$ cat src/rtl/sc_pkg.sv
// Shared constants for the basic-computer sequence counter and its users.
package sc_pkg;

  localparam int SC_STATES = 16;
  localparam int SC_CNT_W  = 4;

  // Symbolic step indices so the controller indexes T by name.
  localparam int T_FETCH0 = 0;
  localparam int T_FETCH1 = 1;
  localparam int T_DECODE = 2;
  localparam int T_EXEC0  = 3;

endpackage

$ cat src/rtl/sc_decoder.sv
// Binary-to-one-hot decoder; an input that matches no output bit yields all zeros.
module sc_decoder #(
  parameter int WIDTH = 16,
  parameter int CNT_W = $clog2(WIDTH)
) (
  input  logic [CNT_W-1:0] bin,
  output logic [WIDTH-1:0] onehot
);

  // One comparator per output bit; out-of-range codes match none of them.
  for (genvar k = 0; k < WIDTH; k++) begin : g_bit
    assign onehot[k] = (bin == CNT_W'(k));
  end

endmodule

$ cat src/rtl/sequence_counter.sv
// Micro-step sequence counter: binary step register plus one-hot timing decode.
// T is a pure decode of the register so the controller may build INR/CLR
// combinationally from T without forming a loop.
module sequence_counter
  import sc_pkg::*;
#(
  parameter int WIDTH = SC_STATES,
  parameter int CNT_W = $clog2(WIDTH)
) (
  input  logic             clk,
  input  logic             rst_n,
  input  logic             CLR,
  input  logic             INR,
  output logic [WIDTH-1:0] T,
  output logic [CNT_W-1:0] COUNT
);

  localparam logic [CNT_W-1:0] LAST  = CNT_W'(WIDTH - 1);
  localparam logic [CNT_W:0]   LIMIT = (CNT_W + 1)'(WIDTH);

  logic [CNT_W-1:0] cnt;
  logic             out_of_range;

  // Only reachable for non power-of-two WIDTH; recovered on the next edge.
  assign out_of_range = ({1'b0, cnt} >= LIMIT);

  // Step register: recovery beats CLR, CLR beats INR, INR wraps at the last step.
  always_ff @(posedge clk or negedge rst_n) begin
    if (!rst_n)            cnt <= '0;
    else if (out_of_range) cnt <= '0;
    else if (CLR)          cnt <= '0;
    else if (INR)          cnt <= (cnt == LAST) ? '0 : cnt + 1'b1;
  end

  assign COUNT = cnt;

  sc_decoder #(.WIDTH(WIDTH), .CNT_W(CNT_W)) u_dec (
    .bin    (cnt),
    .onehot (T)
  );

`ifndef SYNTHESIS
  // Timing vector stays one-hot for every legal step.
  a_onehot: assert property (@(posedge clk) disable iff (!rst_n)
    !out_of_range |-> $onehot(T));
  // Decode always agrees with the binary index.
  a_decode: assert property (@(posedge clk) disable iff (!rst_n)
    T == (WIDTH'(1) << COUNT));
`endif

endmodule

$ cat config.mk
export PLATFORM = asap7
export DESIGN_NAME = sequence_counter
export DESIGN_NICKNAME = d
export VERILOG_FILES = /design/src/rtl/sc_pkg.sv /design/src/rtl/sc_decoder.sv /design/src/rtl/sequence_counter.sv
export SDC_FILE = /design/constraint.sdc
export NUM_CORES = 1
export LEC_CHECK = 0
export BUFFER_PORTS_ARGS = -buffer_cell BUFx2_ASAP7_75t_R
export CAP_MARGIN = 0
export CORE_AREA = 1 1 5.1 5.3
export CORNER = BC
export CTS_BUF_LIST = BUFx8_ASAP7_75t_R BUFx16f_ASAP7_75t_R
export DETAILED_ROUTE_END_ITERATION = 8
export DIE_AREA = 0 0 6.1 6.3
export PLACE_DENSITY_LB_ADDON = 0.15
export SLEW_MARGIN = 20
export SYNTH_ARGS = -nofsm -noshare
export SYNTH_HDL_FRONTEND = slang
export SYNTH_SLANG_ARGS = --single-unit
export TNS_END_PERCENT = 50
$ cat constraint.sdc
# times in ps, capacitances in fF
create_clock -name clk -period 180 [get_ports clk]
set_input_delay 36 -clock clk [delete_from_list [all_inputs] [get_ports clk]]
set_output_delay 36 -clock clk [all_outputs]
set_load 5 [all_outputs]
$ cat asap7_excerpts/config.mk
# Some lines of asap7/config.mk
# A value set with ?= is a default, which the design's own settings replace.
export DONT_USE_CELLS          = *x1p*_ASAP7* *xp*_ASAP7*
export DONT_USE_CELLS          += SDF* ICG*
export PLACE_DENSITY ?= 0.60
export MIN_ROUTING_LAYER       ?= M2
export MIN_CLK_ROUTING_LAYER   ?= M4
export MAX_ROUTING_LAYER       ?= M7
$ cat asap7_excerpts/tech.lef
# Some lines of asap7/lef/asap7_tech_1x_201209.lef
LAYER M1
  TYPE ROUTING ;
  DIRECTION VERTICAL ;
  PITCH 0.036 ;
  WIDTH 0.018 ;
END M1
LAYER M2
  TYPE ROUTING ;
  DIRECTION HORIZONTAL ;
  WIDTH 0.018 ;
  PITCH 0.045 0.036 ;
END M2
LAYER M3
  TYPE ROUTING ;
  DIRECTION VERTICAL ;
  PITCH 0.036 ;
  WIDTH 0.018 ;
END M3
LAYER M4
  TYPE ROUTING ;
  DIRECTION HORIZONTAL ;
  PITCH 0.048 ;
  WIDTH 0.024 ;
END M4
LAYER M5
  TYPE ROUTING ;
  DIRECTION VERTICAL ;
  PITCH 0.048 ;
  WIDTH 0.024 ;
END M5
LAYER M6
  TYPE ROUTING ;
  DIRECTION HORIZONTAL ;
  PITCH 0.064 ;
  WIDTH 0.032 ;
END M6
LAYER M7
  TYPE ROUTING ;
  DIRECTION VERTICAL ;
  PITCH 0.064 ;
  WIDTH 0.032 ;
  TYPE ROUTING ;
  DIRECTION VERTICAL ;
END M7
# Some lines of asap7/lef/asap7sc7p5t_28_R_1x_220121a.lef
SITE asap7sc7p5t
  CLASS CORE ;
  SIZE 0.054 BY 0.270 ;
END asap7sc7p5t
$ cat asap7_excerpts/setRC.tcl
# Some lines of asap7/setRC.tcl
# Resistance in kohm and capacitance in fF, per um of wire. Final timing uses extracted values instead.
set_layer_rc -layer M2 -resistance 4.62311E-02 -capacitance 1.84542E-01
set_layer_rc -layer M3 -resistance 3.63251E-02 -capacitance 1.53955E-01
set_layer_rc -layer M4 -resistance 2.03083E-02 -capacitance 1.89434E-01
set_layer_rc -layer M5 -resistance 1.93005E-02 -capacitance 1.71593E-01
set_layer_rc -layer M6 -resistance 1.18619E-02 -capacitance 1.76146E-01
set_layer_rc -layer M7 -resistance 1.25311E-02 -capacitance 1.47030E-01
set_wire_rc -signal -resistance 3.23151E-02 -capacitance 1.73323E-01
set_wire_rc -clock -resistance 5.13971E-02 -capacitance 1.44549E-01
$ cat asap7_excerpts/cells.lib
/* Excerpt of the cell library that the flow read, with its values unchanged. It holds, for a
   selection of cell families, the type with the most total area after synthesis of run 1. Some
   cells of the worst setup path after layout of run 1 are included. Delay tables are given for some
   arcs of that path. All files have the units and conditions of the first. Everything else is left
   out. */
/* asap7/lib/NLDM/asap7sc7p5t_INVBUF_RVT_FF_nldm_220122.lib.gz */
library (asap7sc7p5t_INVBUF_RVT_FF_nldm_211120) {
  delay_model : table_lookup;
  capacitive_load_unit (1,ff);
  leakage_power_unit : "1pW";
  time_unit : "1ps";
  voltage_unit : "1V";
  nom_temperature : 0;
  nom_voltage : 0.77;
  operating_conditions (PVT_0P77V_0C) {
    process : 1;
    temperature : 0;
    voltage : 0.77;
  }
  lu_table_template (delay_template_7x7_x1) {
    variable_1 : input_net_transition;
    variable_2 : total_output_net_capacitance;
  }
  cell (BUFx6f_ASAP7_75t_R) {
    area : 0.1458;
    leakage_power () {
      value : 260.93;
    }
    pin (Y) {
      direction : output;
      function : "A";
    }
    pin (A) {
      direction : input;
      capacitance : 1.33316;
    }
  }
  cell (INVx2_ASAP7_75t_R) {
    area : 0.05832;
    pin (Y) {
      direction : output;
      function : "!A";
      timing () {
        related_pin : "A";
        timing_sense : negative_unate;
        timing_type : combinational;
        cell_rise (delay_template_7x7_x1) {
          index_1 ("5, 10, 20, 40, 80, 160, 320");
          index_2 ("1.44, 2.88, 5.76, 11.52, 23.04, 46.08, 92.16");
          values ( \
            "4.89116, 6.83512, 10.7036, 18.2808, 33.4802, 63.7118, 124.294", \
            "6.27745, 8.52927, 12.3304, 19.9639, 35.1223, 65.3697, 125.889", \
            "8.25895, 11.2629, 15.8389, 23.4689, 38.5453, 68.7406, 129.233", \
            "10.978, 14.9511, 21.1601, 30.3434, 45.7047, 75.9444, 136.188", \
            "14.7425, 20.1642, 28.4331, 40.8575, 59.4439, 89.9515, 150.031", \
            "20.3441, 27.3995, 38.5863, 55.3843, 80.322, 117.479, 178.268", \
            "28.7247, 38.2065, 52.6754, 75.2637, 109.333, 159.068, 234.122" \
          );
        }
      }
    }
    pin (A) {
      direction : input;
      capacitance : 1.32045;
    }
  }
}
/* asap7/lib/NLDM/asap7sc7p5t_SIMPLE_RVT_FF_nldm_211120.lib.gz */
library (asap7sc7p5t_SIMPLE_RVT_FF_nldm_250407) {
  cell (AND3x1_ASAP7_75t_R) {
    area : 0.08748;
    cell_leakage_power : 64.4823;
    leakage_power () {
      value : 64.4823;
    }
    pin (Y) {
      direction : output;
      function : "(A * B * C)";
    }
    pin (A) {
      direction : input;
      capacitance : 0.653322;
    }
    pin (B) {
      direction : input;
      capacitance : 0.612447;
    }
    pin (C) {
      direction : input;
      capacitance : 0.645417;
    }
  }
}
/* asap7/lib/NLDM/asap7sc7p5t_SEQ_RVT_FF_nldm_220123.lib */
library (asap7sc7p5t_SEQ_RVT_FF_nldm_220123) {
  lu_table_template (delay_template_7x7) {
    variable_1 : input_net_transition;
    variable_2 : total_output_net_capacitance;
  }
  cell (DFFASRHQNx1_ASAP7_75t_R) {
    area : 0.37908;
    leakage_power () {
      value : 190.671;
    }
    pin (QN) {
      direction : output;
      function : "IQN";
      timing () {
        related_pin : "CLK";
        timing_sense : non_unate;
        timing_type : rising_edge;
        cell_fall (delay_template_7x7) {
          index_1 ("5, 10, 20, 40, 80, 160, 320");
          index_2 ("0.72, 1.44, 2.88, 5.76, 11.52, 23.04, 46.08");
          values ( \
            "36.5224, 40.4407, 46.7566, 56.3899, 71.9257, 99.6584, 153.253", \
            "38.0546, 41.9779, 48.2945, 57.9249, 73.4601, 101.169, 154.744", \
            "40.8568, 44.7739, 51.0991, 60.73, 76.2625, 103.966, 157.508", \
            "45.0069, 48.9207, 55.2367, 64.8754, 80.4174, 108.155, 161.747", \
            "50.5199, 54.4289, 60.7485, 70.3828, 85.9414, 113.695, 167.257", \
            "57.7569, 61.6462, 67.9493, 77.5765, 93.1119, 120.851, 174.49", \
            "66.8251, 70.6945, 76.9778, 86.5942, 102.135, 129.85, 183.41" \
          );
        }
      }
    }
    pin (CLK) {
      direction : input;
      capacitance : 0.503152;
    }
    pin (D) {
      direction : input;
      capacitance : 0.623429;
    }
    pin (RESETN) {
      direction : input;
      capacitance : 0.802909;
    }
    pin (SETN) {
      direction : input;
      capacitance : 1.16446;
    }
    ff (IQN,IQNN) {
      clear : "!SETN";
      clocked_on : "CLK";
      next_state : "!D";
      preset : "!RESETN";
    }
  }
}
Word level (Yosys, flattened, before mapping)
Index checks and enable logic that the tools add are counted.
Storage, ports and cells
  bits in registers: 4
  input port bits: 4
  output and inout port bits: 20
Operators by class
  add/subtract/negate cells: 1
  eq/ne operators: 15
  muxes and demuxes: 3
  reduce and logical (&&, ||, !) cells: 2
Operators with widths (number)
  4-bit == test (second input constant): 8
  4-bit by 3-bit == test with 1-bit output (second input constant): 4
  4-bit two-way mux: 3
  4-bit by 2-bit == test with 1-bit output (second input constant): 2
  4-bit by 1-bit adder with 4-bit output (second input constant): 1
  4-bit by 1-bit == test with 1-bit output (second input constant): 1
  4-bit logical NOT: 1
  2-bit nonzero test: 1

Logic depth before layout (Yosys ltp)
Gate-level depths: netlist of run 1.
  word-level depth: 4
  depth in mapped cells: 4
  depth with buffers taken out: 3

Modules after synthesis
Synthesis of run 1 repeated with hierarchy kept, for this count alone.
Unflattened totals
  cell total of the unflattened synthesis: 49
  area, all modules: 6.226 µm²
Modules (own cells, without submodules)
  sequence_counter: instances 1, cells an instance 23, area an instance 3.295 µm², sequential area each 1.516 µm²
  sc_decoder: instances 1, cells an instance 26, area an instance 2.931 µm², sequential area each 0.000 µm²

Worst setup path before layout of run 1
Ideal clock, no wire load.
  kind: register to output
  start: register cnt[2] (netlist: COUNT[2])
  end: output T[4]
  arrival: 122.0 ps
  required time: 144.0 ps
  setup slack: 22.0 ps
  stages on the path, launching flop included: 5
  cells stage by stage: DFFASRHQNx1 -> BUFx4f -> INVx2 -> AND2x2 -> AND3x1
Between the ends
  longest elaborated chain between the ends: 1
Ends and longest elaborated chain
  start, declared: RTL line sequence_counter.sv:21  | logic [CNT_W-1:0] cnt;
  start signal, assigned: RTL line sequence_counter.sv:32  | else if (INR) cnt <= (cnt == LAST) ? '0 : cnt + 1'b1;
  4-bit by 3-bit == test with 1-bit output: RTL line sc_decoder.sv:12  | assign onehot[k] = (bin == CNT_W'(k));
  end, declared: RTL line sequence_counter.sv:14  | output logic [WIDTH-1:0] T,
No other way between the ends.

Worst setup path in the final report of run 1
  start: register cnt[3] (netlist: COUNT[3])
  end: output T[8]
Between the ends
  longest elaborated chain between the ends: 1
Ends and longest elaborated chain (RTL line)
  4-bit == test: sc_decoder.sv:12
No other way between the ends.

Cells and area after synthesis of run 1, for the excerpt's cell types
Instances and area
  DFFASRHQNx1: number 4, total area 1.516 µm²
  AND3x1: number 11, total area 0.962 µm²
  BUFx6f: number 2, total area 0.292 µm²
  INVx2: number 4, total area 0.233 µm²
  types not in the excerpt (15): number 27, total area 2.479 µm²
  all cells: number 48, total area 5.482 µm²

Cell delays on the worst setup path of the routed design of run 1
Extracted parasitics: loads include the wires, and delays are computed at the effective capacitance, not at the whole load.
Launch
  kind: register to output
  clock arrival at the launching flip-flop: 30.3 ps
Arc by arc
  DFFASRHQNx1: arc CLK->QN, edge in and out rise->fall, input wire delay 0.0 ps, input transition 6.5 ps, load 6.13 fF, cell delay 57.3 ps, output arrival 87.5 ps
  INVx2: arc A->Y, edge in and out fall->rise, input wire delay 1.4 ps, input transition 44.2 ps, load 2.71 fF, cell delay 15.0 ps, output arrival 103.9 ps
  AND2x4: arc A->Y, edge in and out rise->rise, input wire delay 0.2 ps, input transition 18.3 ps, load 2.41 fF, cell delay 16.0 ps, output arrival 120.1 ps
  AND3x1: arc C->Y, edge in and out rise->rise, input wire delay 0.2 ps, input transition 7.8 ps, load 0.82 fF, cell delay 17.9 ps, output arrival 138.1 ps
  BUFx3: arc A->Y, edge in and out rise->rise, input wire delay 0.1 ps, input transition 9.6 ps, load 5.13 fF, cell delay 16.7 ps, output arrival 154.9 ps
End of the path
  arrival: 155.4 ps
  required time: 144.0 ps
  setup slack: -11.4 ps

==> results of run 1 <==
[worst max-delay path, stage by stage, from the launching register on]
cell                     delay, ps
DFFASRHQNx1_ASAP7_75t_R         57
INVx2_ASAP7_75t_R               15
AND2x4_ASAP7_75t_R              16
AND3x1_ASAP7_75t_R              18
BUFx3_ASAP7_75t_R               17
[path summary, 6_finish.rpt]
check	cells past startpoint	from	slack, ps	end
hold / removal	1	rst_n	0.3	COUNT[2]
max in group asynchronous	1	rst_n	171	COUNT[1]
setup reg to reg	4	COUNT[3]	35	COUNT[3]
min in group clk	3	CLR	26	COUNT[2]
hold reg to reg	4	COUNT[1]	81	COUNT[2]
setup / recovery	4	COUNT[3]	-11	T[8]
[metal layers]
| layer | wire [um] | share of wire |
|---|---|---|
| M7 | 0 | 0 |
| M6 | 0 | 0 |
| M5 | 9 | 0.059 |
| M4 | 17 | 0.11 |
| M3 | 79 | 0.52 |
| M2 | 46 | 0.30 |
[final cells by class]
class | count | area [um^2]
Sequential cell | 4 | 1.516
Clock buffer | 3 | 0.5249
Multi-Input combinational cell | 33 | 3.281
Inverter | 6 | 0.3499
Timing Repair Buffer | 36 | 3.572
Tap cell | 30 | 0.8748
Tie cell | 4 | 0.1750
Fill cell | 101 | 6.109
[what timing repair did]
item / in CTS / in global routing
setup endpoints to repair: 16 / 16
pin swaps: 3 / 1
resized for setup: 23 / 9
setup buffers: 6 / 1
[cells in the mapped netlist, drive strengths merged]
cell type   n  area, um^2
AO21        3      0.2770
AND2       10      0.8748
AND4        1      0.1021
OA211       1      0.1166
XNOR2       1      0.1604
AND3       11      0.9623
BUF         4      0.4957
NOR2        3      0.3208
DFFASRHQN   4       1.516
INV         6      0.3208
OR2         1     0.08748
OR3         1     0.08748
TIEHI       1     0.04374
AND5        1      0.1166
[stage by stage]
stage          setup TNS (ps)  area [um^2]  utilization
2_1_floorplan               0        5.613            -
3_3_place_gp                0        8.194       0.4996
3_5_place_dp                0        8.194       0.4996
4_1_cts                -42.32        10.05       0.6124
5_1_grt                -90.77        10.29       0.6276
6_report               -51.95        10.29       0.6276
[logic make-up after synthesis]
| logic type | share of synthesized area |
|---|---|
| compound gates | 0.07181 |
| xor+xnor | 0.02926 |
| buf+inv | 0.1489 |
| flops | 0.2766 |
| other cells | 0.007979 |
| simple gates | 0.4654 |
[power breakdown]
part,switching [uW],internal (uW)
registers,0.836,22.9
logic,26.8,25.8
clock network,15.3,74.8
==> run summary, run 1 <==
The flow ran to the end, but the final reports show violations. The final reports fail on setup timing. The worst setup path is launched from a register. The minimum setup slack in the final design is -11.36 ps. The final routed wirelength across all metal layers came out at between 150 and 200 um.

Synthesis handed over a netlist of between 40 and 50 instances. The die outline area came out at 38.43 um^2. Relative to the synthesized area, the layout overhead comes to 87.77%. The standard cell core area came out at ~16 um^2.

The mean instance size in the synthesized netlist came out at around 0.11 um^2. The number of buffers inserted during clock tree synthesis came out at 3. The path class of the tightest hold or removal check is input pin to async pin. The leakage power summed over all cells came out at roughly 0.0082 uW. In the final layout, the share of cells above drive strength 1 is 0.6744. The final hold violation count came out at 0. The pin count of the biggest net entering global routing came out at 8. The first global-routing pass estimated 240 um of wire. TritonCTS built the clock tree. For this run, global-route usage on M4 was measured as 0.02867.

The number of distinct library cells after synthesis came out at 19. CTS saw 4 sinks. The antenna diode count is 0. The layer flagged by global routing as most heavily used is M3. Leaving out fill and tap cells, the most frequent cells in the layout are BUFx3_ASAP7_75t_R, AND3x1_ASAP7_75t_R, BUFx6f_ASAP7_75t_R, AND2x2_ASAP7_75t_R, BUFx2_ASAP7_75t_R. The count of state elements after synthesis is 4.

The via count of the first global-routing pass came to 573. The max-slew violation count came out at 0. The number of setup violations in the final report came out at 15. Between clock sinks in the finished design, the worst skew comes to around 0.25 ps.

The die boundary width came out at 6.100 um. The highest achievable clock rate came out at 5.226 GHz. The routed layout has slightly below 600 vias.

The worst path arrival time is about 160 ps. The actual transition at the worst max-transition pin came out at 47.13 ps. The M3 capacity usage during global routing came out at 0.09927. Clock-pin slew was measured on the worst setup and hold paths at ~6.5 ps.

The initial detailed-routing violation count is 6. Max-cap violations in this run came to 0. The number of H-tree levels came out at 1.

The weighted congestion at the end of routability-driven global placement is 0.5068. The number of standard cells in the final layout excluding fillers came out at approximately 120. For the finished layout, the period the worst path requires is roughly 190 ps. The number of remaining DRC errors is 0.

The remaining antenna violation count is 0. The cell total after placement is 106. Across all hold checks on the routed design, the worst slack comes to 0.3344 ps. The largest vdd supply drop is ~7.7 mV. The row count came out at 15. For this design the ratio of total power to cell area is around 16000 nW/um^2.

Of the available clock period, the critical path in the final layout requires 1.063. Setup repair after global routing could not meet its margin everywhere. Port buffering added 23 buffers. After global routing the overflow that remains totals 0. The total power of the final layout came out at roughly 170 uW. In this run the tightest slew margin relative to its limit is 0.8527. The count of nets after finishing is a little over 90. The number of flip-flops under the largest register name came out at 4. The library cell used most frequently in the layout, excluding fill and tap cells, is BUFx3_ASAP7_75t_R. The root buffer cell chosen for the clock tree is BUFx8_ASAP7_75t_R.

The total global routing track utilization came out at 0.04986. The number of hold buffers added after CTS is 0. The required time of the critical path came out at about 140 ps. The top fanout value on the critical path is 6. The largest buffer count on any clock path is 2.

The chip height came out at 6.300 um. The setup path with the least slack is of type register to output pin. The iteration count of the initial detailed-routing pass is 2. Of the synthesized area, sequential elements account for 0.2766. The routed length per placed instance came out at approximately 1.3 um. The placed wire-length estimate after detailed placement came out at approximately 110 um. The worst slack at placement came out at approximately 17 ps. For this design the top-level I/O count stands at 24.

The cell area that synthesis handed to floorplanning was roughly 5.5 um^2. The latest clock arrival within the worst-skew pair came out at between 30 and 40 ps. The worst setup path is captured at an output pin.

For this run, global-route usage on M2 was measured as 0.08633. The detail-routed via count per cell is approximately 5.1. The number of warnings reported in the yosys synthesis log came out at 1. The initial core utilization came out at 0.3342.
No activity file was read; power rests on OpenSTA's default activity.
==> run 2, diff against run 1 <==
Settings changed: SYNTH_HIERARCHICAL set to 1, SYNTH_MINIMUM_KEEP_SIZE set to 0.
==> run 2 against run 1 <==
The run still ends with setup timing unresolved. First-iteration DRC count fell by 100%. Synthesized cell count rose by 2.1%. Maximum frequency rose by 1.9%. Combinational power barely moved. Flip-flop and latch count did not move. Wire length rose by 6.5%.
==> run summary, run 2 <==
The number of cells produced by synthesis came out at between 40 and 50. The routed length per placed instance came out at ~1.5 um. The count of state elements after synthesis came out at 4. Setup repair after global routing could not meet its margin everywhere.

The number of warnings reported in the yosys synthesis log is 33. The mean instance size in the synthesized netlist is 0.1271 um^2. The final period utilization is 1.043.

The boundary pin count is 24. The top-area cell type share of the netlist area came out at 0.2436. The worst-case IR drop observed on VDD is ~3.7 mV. By area the synthesized netlist is led by DFFASRHQNx1_ASAP7_75t_R, AND4x2_ASAP7_75t_R, BUFx6f_ASAP7_75t_R. Before CTS, the worst setup slack after placement is around 18 ps. The kind of end point of the critical path is an output pin.

The latest clock arrival within the worst-skew pair is a little over 30 ps. The proportion of layout cells with a drive suffix above 1 is 0.7805. The dominant synthesized flop cell is DFFASRHQNx1_ASAP7_75t_R. The number of hold buffers added after CTS is 0. The final design utilization is 0.6453. The largest buffer count on any clock path came out at 2. The finished cells cover between 10 and 15 um^2. The detail-routed via count per cell is 5.563. The run finished, with violations left. The largest clock skew in the final design is 0.3227 ps. Once layout is complete, the cells apart from fillers number 112.

The via count of the first global-routing pass came out at 596. The total global routing track utilization is 0.05525. For the pin with the worst max-slew slack, the measured transition is between 30 and 40 ps. The number of input and output port buffers inserted came out at 23. The placed standard-cell area is 8.558 um^2. The initial utilization of the core area, before any placement, comes to 0.3796. The final hold violation count is 0.

The wire-length estimate of the detail-placed layout is between 100 and 150 um. The most common cell after layout, fill and taps aside is BUFx6f_ASAP7_75t_R. The library cells used most frequently in the layout, excluding fill and tap cells, are BUFx6f_ASAP7_75t_R, AND4x2_ASAP7_75t_R, BUFx2_ASAP7_75t_R, INVx3_ASAP7_75t_R.

The cell total after placement is between 100 and 150. The standard cell core area is between 15 and 20 um^2. The routed layout has approximately 620 vias. The max-slew violation count is 0. The count of nets after finishing is ~90. The minimum clock period after layout is between 150 and 200 ps. The number of setup violations in the final report is 16. The number of clock sinks is 4. After clock tree synthesis, the clock-pin slew on the worst setup and hold paths is roughly 6.5 ps. Across the run, the number of max-cap violations was 0.

At the end of routability-driven placement, the weighted congestion stood at between 0.4 and 0.5. By instance count, the leading cell after synthesis is AND4x2_ASAP7_75t_R. The remaining antenna violation count came out at 0. The number of H-tree levels came out at 1.

TritonCTS built the clock tree. The die is 6.100 um wide. The register with the most flip-flops in the layout has 4 of them. The share of flip-flops with an asynchronous set or reset came out at 1.000. The final reports fail on setup timing.

The min-delay analysis places its worst path in the category input pin to async pin. The required time of the critical path came out at around 140 ps. The number of remaining DRC errors is 0. CTS placed an instance of BUFx8_ASAP7_75t_R at the clock tree root. The detailed router finished its first iteration with 0 violations. Along the worst path, the maximum fanout reaches 6.

In this run the core area contains 15 standard-cell rows. The global-route wire length before repair is 269 um. The area of the mapped netlist is ~6.2 um^2.

The minimum setup slack in the final design is -7.702 ps. The worst setup path is launched from a register. The power per unit of standard cell area came out at ~16000 nW/um^2. The highest achievable clock rate came out at between 5 and 6 GHz. The antenna diode count is 0. The worst relative slew slack came out at 0.8818. The number of distinct library cells after synthesis came out at 20. From synthesis to final layout, the design area changed by 70.01%.

The largest total area in the synthesized netlist belongs to DFFASRHQNx1_ASAP7_75t_R. The critical path in this run is classified as register to output pin. The leakage power summed over all cells is roughly 0.008 uW. The worst path arrival time is roughly 150 ps. The overflow left after global routing is 0.

The routed design has 163 um of wire. The number of buffers inserted during clock tree synthesis came out at 3. The chip height is roughly 6.3 um. For this run, the detailed router's first-pass iteration total came to 1.

The pin count of the biggest net entering global routing came out at 8. The die outline area is 38.43 um^2. For this run, the register share of the synthesized area comes to 0.2436.

By count the netlist is led by AND4x2_ASAP7_75t_R, AND3x2_ASAP7_75t_R, BUFx6f_ASAP7_75t_R, DFFASRHQNx1_ASAP7_75t_R.
==> run 2: cell count changes in the layout (fill, tap and decap cells not counted), sizes merged, moves of 2 or more <==
cell,before,now
INV,6,14
AND2,10,2
BUF,39,30
AND4,1,10
AO21,3,0
OA21,0,2
AND3,11,7
==> run 2: metrics by stage <==
| step | setup TNS (ps) | hold slack, ps | total power (uW) |
|---|---|---|---|
| floorplan | 0 | 19.10 | 60.72 |
| global placement | 0 | 33.80 | 68.62 |
| detailed placement | 0 | 33.74 | 68.43 |
| CTS | -52.16 | 0.2650 | 167.9 |
| global route | -132.1 | 0.5464 | 171.5 |
| finish | -72.01 | 0.4993 | 167.9 |
==> run 2: kinds of logic (layout without fill, tap and decap cells) <==
| group | after synthesis | count (layout) | share of synthesized area |
|---|---|---|---|
| other | 1 | 4 | 0.007026 |
| buffers and inverters | 14 | 44 | 0.1944 |
| XOR/XNOR | 1 | 1 | 0.02576 |
| AO/OA/AOI/OAI | 4 | 4 | 0.08665 |
| AND/OR/NAND/NOR | 25 | 25 | 0.4426 |
| flip-flops | 4 | 4 | 0.2436 |
==> run 2: power by group <==
| part | internal [uW] | switching (uW) | leakage (uW) |
|---|---|---|---|
| clock network | 74.8 | 15.2 | 0.000457 |
| registers | 22.9 | 2.59 | 0.000414 |
| logic | 22.8 | 29.5 | 0.00731 |
| total | 121 | 47.3 | 0.00818 |
==> run 2: critical path: stages, from the launching register on <==
cell,delay [ps]
DFFASRHQNx1_ASAP7_75t_R,52
INVx3_ASAP7_75t_R,16
INVx3_ASAP7_75t_R,10
AND4x2_ASAP7_75t_R,26
BUFx6f_ASAP7_75t_R,14
==> run 2: final timing paths <==
check	startpoint	endpoint	slack [ps]	cells past startpoint
max	COUNT[1]	T[9]	-8	4
min	rst_n	COUNT[3]	0.5	1
max reg2reg	COUNT[1]	COUNT[3]	32	4
min reg2reg	COUNT[3]	COUNT[3]	62	2
max in group asynchronous	rst_n	COUNT[2]	170	1
min in group clk	CLR	COUNT[1]	17	2
==> run 2: cell type report <==
class / count / area (um^2)
fill: 94 / 5.817
tap: 30 / 0.8748
tie: 4 / 0.1750
sequential: 4 / 1.516
clock buffer: 3 / 0.5249
inverter: 10 / 0.6998
timing repair buffer: 27 / 3.135
multi-input combinational: 30 / 3.455
timing repair inverter: 4 / 0.2041
==> run 2: per-layer routing <==
metal	track usage	wire length (um)
M5	0.03156	10
M4	0.03211	22
M7	0	0
M6	0	0
M3	0.09439	72
M2	0.1172	57
==> run 2: what timing repair did <==
action / CTS / global route
gates cloned: 4 / 0
gates resized for setup: 53 / 0
setup endpoints to repair: 16 / 16
pin swaps: 2 / 1
setup buffers: 3 / 0
==> run 3, diff against run 2 <==
Settings changed: CORE_AREA 1 1 5.1 5.3 to 1.5 1.5 5.6 5.8, DIE_AREA 0 0 6.1 6.3 to 0 0 7.1 7.3.
==> run 3 against run 2 <==
The flow still finishes with violations (setup timing). First-iteration DRC count rose by 12. Largest cell class unchanged. Via count fell by 1.8%. Critical endpoint is now T[6]. Global-route usage fell by 1.3 points. Critical path type unchanged. Clock power rose by 1%. Worst hold slack improved by 11 ps.
==> run summary, run 3 (synthesized netlist as in run 2, its figures left out) <==
The weighted congestion at the end of routability-driven global placement is 0.5025. The largest buffer count on any clock path came out at 2. The power per unit of standard cell area is around 16000 nW/um^2.

The number of buffers inserted during clock tree synthesis is 3. Once detailed placement completed, the half-perimeter wirelength came to 121 um. The initial detailed-routing violation count is 12. The minimum setup slack in the final design is -8.871 ps. The largest vdd supply drop came out at ~3.9 mV.

The worst slack at placement came out at between 15 and 20 ps. The row count is 15. The overflow left after global routing came out at 0. The startpoint identified for the worst register-to-register timing path is COUNT[1].

The number of setup violations in the final report came out at 16. In the finished design, the share of the clock period the worst path needs comes to 1.049. The boundary pin count is 24. Summing all placed instances gives a cell area of approximately 8.6 um^2. The worst hold path belongs to the class input pin to async pin. The die outline area is between 50 and 60 um^2. The top fanout value on the critical path is 7. For this run, the post-layout net count is 88. The part of the total power dissipated in combinational logic came out at 0.304. The minimum clock period after layout is 188.9 ps.

The final-layout worst hold slack is roughly 11 ps. Once layout is complete, the utilization of the core stands at 0.6489. The via count of the first global-routing pass is about 600. Among all stages on the critical path, the largest delay is contributed by DFFASRHQNx1_ASAP7_75t_R. The die boundary width came out at 7.100 um. The leakage power summed over all cells is between 0.008 and 0.009 uW. The number of H-tree levels is 1.

The most common cell type on the critical path is INVx3_ASAP7_75t_R. Measured in cells, the most critical reg-to-reg path has a length of 4. The largest incremental delay on the critical path is a little over 50 ps.

Setup repair after global routing could not meet its margin everywhere. Clock-pin slew was measured on the worst setup and hold paths at ~6.5 ps. On the critical path the largest part of the delay comes from flip-flops.

The global-route wire length before repair is around 260 um. The number of remaining DRC errors came out at 0. The iteration count of the initial detailed-routing pass came out at 2. Counting every sink on the clock net gives 4.

The max-slew violation count came to 0. The critical path ends at T[6]. The register share of total power is 0.152.

The minimum setup slack among reg-to-reg paths came out at 34 ps. The number of input and output port buffers inserted came out at 23. Tracing the worst setup path back leads to its startpoint at COUNT[0]. The final routed wirelength across all metal layers is ~170 um. The signal on the critical path passes through INVx3, INVx3, AND4x2, BUFx6f. Clock skew on the completed layout was measured at 0.1862 ps. Headroom to the max-slew limit came out at 0.8808. The reg-to-reg critical path endpoint is COUNT[3]. The TritonCTS clock tree is done. The actual transition at the worst max-transition pin is around 38 ps. The master cell of the clock root buffer is BUFx8_ASAP7_75t_R. The detail route stage leaves a number of antenna-violating nets equal to 0. The final hold violation count is 0. Static timing analysis puts the maximum clock frequency at between 5 and 6 GHz. After detailed routing, the average wire length per cell comes to between 1.5 and 2 um.

The flow ran to the end, but the final reports show violations. The total area inside the core boundary comes to between 15 and 20 um^2. The total global routing track utilization came out at 0.04204. The latest clock arrival within the worst-skew pair is just over 30 ps. The initial core utilization came out at 0.3796.

The number of antenna diodes in the final layout is 0. The number of violations of the max-capacitance limit is 0. The kind of critical path is register to output pin.

The final cell area excluding filler cells came out at 10.64 um^2. The reported net switching power is between 40 and 50 uW. STA classifies the critical path startpoint as a register. In the layout the commonest cells are BUFx6f_ASAP7_75t_R, AND4x2_ASAP7_75t_R, BUFx2_ASAP7_75t_R, INVx3_ASAP7_75t_R, AND3x2_ASAP7_75t_R.

The path length in cells of the critical path is 4. The detail-routed via count per cell is between 5 and 6. In the final layout, the share of cells above drive strength 1 is 0.7805. Internal power comes to between 100 and 150 uW. The required time of the critical path came out at 144 ps. The total power of the final layout came out at around 170 uW. Of the total power, the clock network draws 0.544. Entering global routing, the biggest net connects 13 pins.

The worst setup path is captured at an output pin. The net switching fraction of the power came out at 0.2852. The library cell used most frequently in the layout, excluding fill and tap cells, is BUFx6f_ASAP7_75t_R. The via count is between 600 and 700. The synthesis-to-layout area growth came out at 70.95%. The die is 7.300 um tall. The number of flip-flops under the largest register name is 4. The critical path contains buffers and inverters numbering 3 combined. The final reports fail on setup timing. STA puts the critical path data arrival time at between 150 and 200 ps.
-- run 3: cell count changes in the layout (fill, tap and decap cells not counted) --
cell	delta
BUFx3_ASAP7_75t_R	-1
INVx3_ASAP7_75t_R	-1
BUFx6f_ASAP7_75t_R	+1
BUFx2_ASAP7_75t_R	+1
-- run 3: worst min path at each step --
stage                      from        to  slack (ps)  depth (start not counted)
after floorplan           rst_n  COUNT[0]          19                          0
after global placement    rst_n  COUNT[0]          34                          1
after detailed placement  rst_n  COUNT[0]          34                          1
after CTS                 rst_n  COUNT[3]          11                          2
after global routing      rst_n  COUNT[3]          12                          2
final                     rst_n  COUNT[3]          11                          2
-- run 3: final cells by class --
| class | instances | area [um^2] |
|---|---|---|
| clock buffers | 3 | 0.5249 |
| fillers | 109 | 5.759 |
| inverters | 10 | 0.6707 |
| multi-input cells | 30 | 3.455 |
| flip-flops and latches | 4 | 1.516 |
| well taps | 30 | 0.8748 |
| tie cells | 4 | 0.1750 |
| repair buffers | 28 | 3.266 |
| repair inverters | 3 | 0.1604 |
-- run 3: repair_timing --
action	CTS	global route
endpoints found under the hold margin	2	0
gates resized for setup	50	2
hold buffers	1	0
cloned	2	1
setup endpoints to repair	16	16
pin swaps	4	1
setup buffers	0	1
-- run 3: power by group through the flow --
stage | sequential [uW] | clock (uW) | combinational (uW)
after global routing | 25.6 | 94.3 | 52.6
after global placement | 24.6 | 0 | 43.8
after detailed placement | 24.7 | 0 | 44.1
final | 25.4 | 91.1 | 50.9
after CTS | 25.4 | 91.6 | 49.7
after floorplan | 25.3 | 0 | 35.4
-- run 3: per-layer routing --
layer	GRT usage	wire length (um)	up-vias
M4	0.02595	14	19
M7	0	0	-
M5	0.03053	14	0
M6	0	0	0
M2	0.06737	60	322
M1	-	-	230
M3	0.08386	83	41
-- run 3: through the flow --
step | TNS, ps | cells
6_report | -111.7 | 112
5_1_grt | -162.2 | 112
4_1_cts | -107.7 | 110
3_5_place_dp | 0 | 104
3_3_place_gp | 0 | 104
2_1_floorplan | 0 | 52
-- run 3: worst reg2reg max path, delay by kind of cell, from the launching register on --
kind | cells | stage delay, ps
and+or+nand+nor | 2 | 54
buffers and inverters | 1 | 21
AOI/OAI and AO/OA | 1 | 7
DFF | 1 | 51
